`src/rtl/recall_pkg.sv`:
```
// Shared types and constants for the memory-game recall checker.
// Pointer width covers 0..16 inclusive so a full buffer is distinguishable from empty.
package recall_pkg;

    localparam int DEPTH_DEFAULT = 16;
    localparam int DW_DEFAULT    = 4;
    localparam int PTR_W         = 5;

    typedef enum logic [1:0] {
        IDLE    = 2'd0,
        CAPTURE = 2'd1,
        RECALL  = 2'd2,
        VERDICT = 2'd3
    } state_t;

    function automatic logic [PTR_W-1:0] to_ptr(input int value);
        logic [31:0] v;
        v = value;
        return v[PTR_W-1:0];
    endfunction

endpackage

```
`src/rtl/recall_mem.sv`:
```
// Small register file holding the flashed digits: synchronous write, combinational read.
// Addresses are full pointer width; reads at or beyond DEPTH return zero.
module recall_mem
    import recall_pkg::*;
#(
    parameter int DEPTH = DEPTH_DEFAULT,
    parameter int DW    = DW_DEFAULT
) (
    input  logic             clock,
    input  logic             wr_en,
    input  logic [PTR_W-1:0] wr_addr,
    input  logic [DW-1:0]    wr_data,
    input  logic [PTR_W-1:0] rd_addr,
    output logic [DW-1:0]    rd_data
);

    logic [DEPTH*DW-1:0] rows_flat;

    generate
        for (genvar gi = 0; gi < DEPTH; gi++) begin : g_row
            logic          row_we;
            logic [DW-1:0] row_reg;

            assign row_we = wr_en && (wr_addr == to_ptr(gi));

            always_ff @(posedge clock) begin
                if (row_we) begin
                    row_reg <= wr_data;
                end
            end

            assign rows_flat[gi*DW +: DW] = row_reg;
        end
    endgenerate

    always_comb begin
        rd_data = '0;
        for (int i = 0; i < DEPTH; i++) begin
            if (rd_addr == to_ptr(i)) begin
                rd_data = rows_flat[i*DW +: DW];
            end
        end
    end

endmodule

```
`config.mk`:
```
export PLATFORM = ihp-sg13g2
export DESIGN_NAME = recall_mem
export DESIGN_NICKNAME = d
export VERILOG_FILES = /design/src/rtl/recall_pkg.sv /design/src/rtl/recall_mem.sv
export SDC_FILE = /design/constraint.sdc
export NUM_CORES = 1
export LEC_CHECK = 0
export ABC_AREA = 1
export BUFFER_PORTS_ARGS = -buffer_cell sg13g2_buf_2
export CORE_AREA = 18 18 162 165
export CTS_BUF_LIST = sg13g2_buf_16
export DETAILED_ROUTE_END_ITERATION = 6
export DIE_AREA = 0 0 180 183
export GPL_TIMING_DRIVEN = 0
export PLACE_DENSITY_LB_ADDON = 0.08
export REMOVE_ABC_BUFFERS = 1
export SLEW_MARGIN = 30
export SYNTH_ARGS = -nofsm -noshare
export SYNTH_HDL_FRONTEND = slang
export SYNTH_SLANG_ARGS = --single-unit
```
`constraint.sdc`:
```
create_clock -name clock -period 1.6 [get_ports clock]
set_clock_uncertainty 0.1 [all_clocks]
set_input_delay 0.16 -clock clock [delete_from_list [all_inputs] [get_ports clock]]
set_output_delay 0.16 -clock clock [all_outputs]
set_load 0.02 [all_outputs]
```
==> results.txt, run 1 <==
Status: finished with violations
Failing checks: fanout limit
Share of the synthesized area in the top cell type: 51.4%
Pins over their fanout limit: 1
Worst Setup Start Kind: input port
Post-layout minimum cycle time: 1450 ps
Cell repeated most along the worst path: nand2_1
Clock tree buffer depth: 2
Primary FF master, synth: dfrbpq_1
Vias in the first global route: 2931
Total CTS buffers: 17
Largest area contributor in the netlist: dfrbpq_1
Largest cells by area after synthesis: dfrbpq_1 (51%), nand2_1 (11%), o21ai_1 (9.5%), nor3_1 (6.1%), nor2_1 (5.1%)
DRT iter0 DRCs: 150
Core Footprint: 0.0206 mm^2
TAP cells: 0
VDD IR max: 19.3 mV
Cell count after synthesis: 430
P&R area growth vs syn: 22.4%
Largest register FFs: 64
Crit-path cells: buf_2 -> inv_1 -> nand2_1 -> buf_1 -> buf_4 -> nor3_1 -> nor2_1 -> nand2_1 -> nor2_1 -> nand2_1 -> buf_2
Fin Setup TNS: 0 ps
Highest metal used: Metal4
Hold buffer count at cts: 0
Arrival time worst endpoint: 1190 ps
Max-slew violation count: 0
Clk Latency, worst-skew pair: 210 ps
Via count: 2845
Max capacitance violation total: 0
Metal3 wire len: 6250 um
GRT Overall Usage: 5.79%
Pleak: 848 nW
Flip-flop and latch count after synthesis: 64
Post-synth top cells: nand2_1 (90), dfrbpq_1 (64), o21ai_1 (64)
Tot Pwr: 5.14 mW
Clk sinks: 64
Gpl congestion: 0.464
Final Hold Viols: 0
Number of remaining DRC errors: 0
Setup WS post-layout: 149 ps
Share of cells above drive strength 1: 11.0%
Unrepaired setup endpoints after global routing: false
H-tree levels: 4
Gr ovfl total: 0
Slew headroom: 84.5%
Row count: 38
CP required: 1340 ps
Post-CTS resize count: 1
Nets: 547
Post-DP HPWL: 10700 um
Synth Area per Inst: 14.2 um^2
First-pass GRT wire length: 20300 um
Slew @ Worst Pin: 388 ps
PortBufs: 19
Reg clk slew, reported paths: 20 ps
Pre-CTS setup slack: -68.7 ps
Hold Crit Class: in -> reg
Clk root buf: buf_16
Ys Warns: 1
Post-CTS Setup Bufs: 0
Crit path capture type: primary output
Fin cells: 529
Final setup viols: 0
Fmax: 0.689 GHz
Die H: 183 um
Post-Route Utilization: 36.2%
Post-Syn Area: 0.00610 mm^2
Seq/Total Area, Yosys: 51.4%
Initial antenna violation count: 0
Count leader, synth: nand2_1
CTS tree: done
Crit path max fanout: 8
Yosys cell types: 19
Die X: 180 um
DR vias/cell: 5.38
Tcrit/Tclk final: 90.7%
Pre-antenna DRT Iters: 4
DP Cell Count: 513
DRT Metal2 WL: 6860 um
Routed len/inst: 25.5 um
DR WL Metal4: 385 um
Num ports: 20
Starting Density: 29.6%
Number of antenna diodes: 0
Critical path type: in -> out
Final antenna-violating net count: 0
Worst path max stage delay: 170 ps
Pin count of the biggest net entering global routing: 17
Die area: 0.0329 mm^2
P per Cell Area: 688 mW/mm^2
Flop2flop setup slack: 1060 ps
CP max-delay cell: buf_4
Final WL: 13500 um
[final timing paths]
| kind | from | to | cells past startpoint |
|---|---|---|---|
| setup / recovery | rd_addr[0] | rd_data[0] | 11 |
| hold / removal | wr_data[2] | g_row[10].row_reg[2]$_DFFE_PP_ | 3 |
| setup reg to reg | g_row[9].row_reg[1]$_DFFE_PP_ | g_row[9].row_reg[1]$_DFFE_PP_ | 2 |
| hold reg to reg | g_row[13].row_reg[2]$_DFFE_PP_ | g_row[13].row_reg[2]$_DFFE_PP_ | 2 |
[layout by cell type (no fill, tap or decap), types with 2 or more instances in the layout]
master	count
inv_4	3
nand2_1	89
nor4_2	2
nor2_1	43
buf_16	17
nor3_2	3
tiehi	64
o21ai_1	64
nand3_1	11
inv_1	53
dfrbpq_1	64
nor3_1	40
buf_1	17
buf_2	20
nand2_2	11
nor2b_1	25
[power breakdown]
group	switching, mW	total, mW	internal, mW
Combinational	0.225	0.394	0.168
Clock	0.579	2.11	1.53
Sequential	0.0869	2.64	2.56
Total	0.891	5.14	4.25
[final cells by class]
type | count | area, um^2
multi-input combinational | 290 | 2460
tie | 64 | 464
inverter | 56 | 321
fill | 1383 | 13100
timing repair buffer | 38 | 319
clock buffer | 17 | 771
sequential | 64 | 3140
[metal layers]
metal   global-route usage, %  up-vias
Metal1                      -     1549
Metal3                   9.71       44
Metal5                      0        -
Metal2                   13.9     1252
Metal4                      0        0
[kinds of logic (layout without fill, tap and decap cells)]
group	Yosys count	after routing	share of synthesized area (%)
and+or+nand+nor	226	226	30.6
other	1	64	0.119
buffers and inverters	75	111	8.38
DFF	64	64	51.4
AOI/OAI and AO/OA	64	64	9.51
[stage by stage]
stage	hold WS (ps)	area, um^2
after floorplan	166	6370
after global placement	175	6540
after detailed placement	180	6690
after CTS	107	7450
after global routing	130	7470
final	101	7470
[critical path, delay by kind of cell]
| kind | cells | cell delay, ps |
|---|---|---|
| buffers and inverters | 5 | 570 |
| and+or+nand+nor | 6 | 460 |
(Power assumes the default switching activity.)
==> inputs of run 2 (changes only) <==
CORE_AREA = 18 18 120 123   (was 18 18 162 165)
DIE_AREA = 0 0 138 141   (was 0 0 180 183)
==> results.txt, run 2 (same netlist as run 1, synthesis figures left out) <==
Status: finished with violations
Failing checks: fanout limit
Final Hold Viols: 0
Internal power: 4.25 mW
Commonest non-fill, non-tap cell in the layout: nand2_1
Tcrit/Tclk final: 93.3%
Hold path startpoint: wr_data[1]
Clk Latency, worst-skew pair: 210 ps
Logic pwr share: 7.8%
Clk sinks: 64
Hold buffer count at cts: 0
Setup WS post-layout: 108 ps
Vias in the first global route: 2945
Switch share: 16.9%
CP max-delay cell: buf_2
Final WL: 12000 um
Total CTS buffers: 17
Crit path max fanout: 8
Crit path max-delay family: buffers and inverters
Arrival time worst endpoint: 1230 ps
Clk root buf: buf_16
Switching pwr: 0.867 mW
Via count: 2939
Max capacitance violation total: 0
Clk network pwr share: 40.6%
Pins over their fanout limit: 1
Max-slew violation count: 0
P&R area growth vs syn: 22.4%
Pre-antenna DRT Iters: 4
H-tree levels: 4
VDD IR max: 5.43 mV
Post-layout minimum cycle time: 1490 ps
Reg power frac: 51.7%
Row count: 27
TAP cells: 0
Fin Setup TNS: 0 ps
Pin count of the biggest net entering global routing: 17
DRT iter0 DRCs: 212
Die area: 0.0195 mm^2
# fillers: 506
Flop2flop setup slack: 1040 ps
Core Footprint: 0.0104 mm^2
Share of cells above drive strength 1: 11.3%
P per Cell Area: 685 mW/mm^2
Number of antenna diodes: 0
Reg clk slew, reported paths: 20 ps
Initial antenna violation count: 0
Die H: 141 um
DP Cell Count: 513
Number of remaining DRC errors: 0
Die X: 138 um
Final antenna-violating net count: 0
Design area: 0.00747 mm^2
Worst R2R End: g_row[4].row_reg[2]$_DFFE_PP_
Worst path max stage delay: 170 ps
Sequential cell area: 0.00314 mm^2
Unrepaired setup endpoints after global routing: false
Worst Setup Start Kind: input port
Clock tree buffer depth: 2
Critical path type: in -> out
Slew headroom: 83.6%
Pre-CTS setup slack: 22.3 ps
Pleak: 225 nW
Nets: 548
Gpl congestion: 0.492
WHS Path Cells: 3
First-pass GRT wire length: 18900 um
Crit path capture type: primary output
Post-DP HPWL: 9050 um
Multi-input gate area: 0.00245 mm^2
Worst Path Buf+Inv: 5
Cell repeated most along the worst path: buf_2
Fmax: 0.670 GHz
GRT Overall Usage: 8.97%
Largest register FFs: 64
Worst R2R Start: g_row[4].row_reg[2]$_DFFE_PP_
Routed len/inst: 22.7 um
Fin cells: 530
PortBufs: 19
Gr ovfl total: 0
CP required: 1340 ps
Slew @ Worst Pin: 410 ps
CTS tree: done
Num ports: 20
Commonest cells after routing, fill and taps aside: nand2_1 (89), o21ai_1 (64), dfrbpq_1 (64), tiehi (64), inv_1 (53)
Placed Area: 0.00669 mm^2
Final setup viols: 0
R2r worst-path depth: 2
Starting Density: 58.8%
WHS Endpoint: g_row[5].row_reg[1]$_DFFE_PP_
Crit-path cells: buf_2 -> inv_1 -> nand2_1 -> buf_1 -> buf_2 -> nor3_1 -> nor2_1 -> nand2_2 -> nor2_1 -> nand2_1 -> buf_2
Hold Crit Class: in -> reg
DR vias/cell: 5.55
-- run 2: area by class of cell --
class                      instances  area share [%]
sequential                        64            42.0
timing repair buffer              39            4.37
clock buffer                      17            10.3
inverter                          56            4.30
tie                               64            6.22
multi-input combinational        290            32.8
-- run 2: worst max-delay path by stage --
stage | start | endpoint | cells after the start
floorplan | rd_addr[4] | rd_data[0] | 7
global placement | rd_addr[0] | rd_data[0] | 8
detailed placement | rd_addr[4] | rd_data[2] | 11
CTS | rd_addr[0] | rd_data[0] | 11
global route | rd_addr[3] | rd_data[1] | 11
finish | rd_addr[0] | rd_data[0] | 11
-- run 2: layer usage --
layer   track usage [%]  share of wire, %  wire (um)  up-vias
Metal3             12.9                42       5080       80
Metal5                0             0.058          7        -
Metal1                -                 -          -     1546
Metal2             24.5                53       6380     1311
Metal4            0.147               4.8        572        2
-- run 2: power by group through the flow --
stage | logic [mW] | registers (mW) | clock network [mW]
final | 0.398 | 2.64 | 2.08
after global routing | 0.451 | 2.67 | 2.16
after CTS | 0.393 | 2.65 | 2.10
after detailed placement | 0.385 | 2.66 | 0
after global placement | 0.357 | 2.65 | 0
after floorplan | 0.280 | 2.63 | 0
-- run 2: tightest hold or removal path, delay by kind of cell --
kind	cells	cell delay, ps
buffers and inverters	2	140
AO/OA/AOI/OAI	1	80
-- run 2: what timing repair did --
action,CTS,global route
setup endpoints to repair,1,3
resized for setup,1,5
endpoints found under the hold margin,0,0
setup buffers,0,0
pin swaps,0,0
-- run 2: metrics by stage --
step	hold slack, ps	utilization [%]	total power, mW
after floorplan	166	-	2.91
after global placement	176	63.0	3.01
after detailed placement	179	64.4	3.04
after CTS	89.9	71.8	5.14
after global routing	100	71.9	5.28
final	108	71.9	5.12
==> inputs of run 3 (changes only) <==
ABC_AREA = default   (was 1)
CORE_AREA = 18 18 118 121   (was 18 18 120 123)
DIE_AREA = 0 0 136 139   (was 0 0 138 141)
SKIP_LAST_GASP = 1   (was default)
==> results.txt, run 3 <==
Commonest non-fill, non-tap cell in the layout: mux2_1
Post-synth top cells: mux2_1 (78), dfrbpq_1 (64), nand3_1 (13)
Fmax: 0.659 GHz
Flip-flop and latch count after synthesis: 64
Flop2flop setup slack: 1070 ps
Multi-input gate area: 0.00255 mm^2
Core Footprint: 0.0101 mm^2
Cell count after synthesis: 267
Seq/Total Area, Yosys: 53.9%
Hold Crit Class: in -> reg
Slew @ Worst Pin: 320 ps
Initial antenna violation count: 0
GRT Overall Usage: 8.65%
Post-DP HPWL: 8280 um
Setup WS post-layout: 82.9 ps
CTS tree: done
Routed len/inst: 29.4 um
VDD IR max: 5.57 mV
Die X: 136 um
Crit path capture type: primary output
Pin count of the biggest net entering global routing: 17
Gpl congestion: 0.472
Post-layout minimum cycle time: 1520 ps
Post-Syn Area: 0.00581 mm^2
Unrepaired setup endpoints after global routing: true
CP required: 1340 ps
PortBufs: 19
Die H: 139 um
Pre-antenna DRT Iters: 4
Share of the synthesized area in the top cell type: 53.9%
Vias in the first global route: 2458
Nets: 392
Number of remaining DRC errors: 0
Tcrit/Tclk final: 94.8%
H-tree levels: 4
Die area: 0.0189 mm^2
Primary FF master, synth: dfrbpq_1
Critical path type: in -> out
Yosys cell types: 28
Gr ovfl total: 0
Clk sinks: 64
Count leader, synth: mux2_1
Pins over their fanout limit: 1
Failing checks: fanout limit
Num ports: 20
Pre-CTS setup slack: -193 ps
Reg clk slew, reported paths: 20 ps
Largest register FFs: 64
Total CTS buffers: 17
Synth Area per Inst: 21.8 um^2
# fillers: 436
Final WL: 11000 um
P&R area growth vs syn: 25.7%
Largest cells by area after synthesis: dfrbpq_1 (54%), mux2_1 (24%), nand3_1 (2.0%), nor2_2 (1.9%), o21ai_1 (1.7%)
Final setup viols: 0
Arrival time worst endpoint: 1260 ps
Clk Latency, worst-skew pair: 210 ps
Worst Setup Start Kind: input port
Commonest cells after routing, fill and taps aside: mux2_1 (78), dfrbpq_1 (64), tiehi (64), buf_2 (23), buf_16 (17)
Share of cells above drive strength 1: 17.4%
Sequential cell area: 0.00314 mm^2
Clk root buf: buf_16
Final antenna-violating net count: 0
Number of antenna diodes: 0
Ys Warns: 1
Status: finished with violations
Fin Setup TNS: 0 ps
Fin cells: 374
Starting Density: 57.3%
DR vias/cell: 6.08
Max capacitance violation total: 0
Largest area contributor in the netlist: dfrbpq_1
TAP cells: 0
Pleak: 233 nW
Max-slew violation count: 0
Final Hold Viols: 0
Via count: 2275
DRT iter0 DRCs: 124
DP Cell Count: 358
Clock tree buffer depth: 2
Crit path max fanout: 8
P per Cell Area: 710 mW/mm^2
Slew headroom: 87.2%
Row count: 27
First-pass GRT wire length: 17000 um
## run 3: per-layer routing
| metal | routed length [um] | global-route usage (%) |
|---|---|---|
| Metal2 | 5600 | 20.9 |
| Metal3 | 5060 | 14.1 |
| Metal4 | 330 | 0.193 |
| Metal5 | 9 | 0 |
## run 3: final cells by class
| cell class | count | share of cell area, % |
|---|---|---|
| inverter | 4 | 0.323 |
| clock buffer | 17 | 10.6 |
| multi-input combinational | 185 | 34.9 |
| tie | 64 | 6.36 |
| timing repair buffer | 40 | 4.97 |
| sequential | 64 | 42.9 |
## run 3: critical path, stage by stage
cell	delay [ps]
buf_2	60
buf_1	150
buf_2	180
and2_1	190
nand2_1	90
o21ai_1	90
a221oi_1	110
o21ai_1	110
buf_2	120
## run 3: kinds of logic after synthesis
logic type             share of synthesized area (%)
DFF                                             53.9
and+or+nand+nor                                 12.6
muxes                                           25.0
buffers and inverters                           2.37
AOI/OAI and AO/OA                               5.96
other                                          0.125
## run 3: path summary, 6_finish.rpt
kind | from | endpoint | depth (start not counted)
worst max-delay path | rd_addr[0] | rd_data[3] | 9
worst min-delay path | wr_data[2] | g_row[7].row_reg[2]$_DFFE_PP_ | 2
worst max register to register | g_row[14].row_reg[2]$_DFFE_PP_ | g_row[14].row_reg[2]$_DFFE_PP_ | 1
worst min register to register | g_row[13].row_reg[2]$_DFFE_PP_ | g_row[13].row_reg[2]$_DFFE_PP_ | 1
## run 3: what timing repair did
| item | CTS | global route |
|---|---|---|
| pin swaps | 0 | 2 |
| setup buffers | 0 | 0 |
| hold buffers | 0 | 0 |
| resized for setup | 8 | 8 |
| endpoints found under the setup margin | 4 | 4 |
## run 3: power by group
part           internal, mW  switching (mW)
Sequential             2.57           0.108
Combinational         0.254           0.184
Clock                  1.53           0.542
## run 3: metrics by stage
stage / utilization (%) / area, um^2 / total power, mW / hold WS, ps
global route: 72.0 / 7300 / 5.35 / 31.8
floorplan: - / 6150 / 2.96 / 189
detailed placement: 64.0 / 6490 / 3.12 / 209
finish: 72.0 / 7300 / 5.19 / 50.1
global placement: 62.4 / 6330 / 3.09 / 208
CTS: 71.7 / 7270 / 5.21 / 30.4
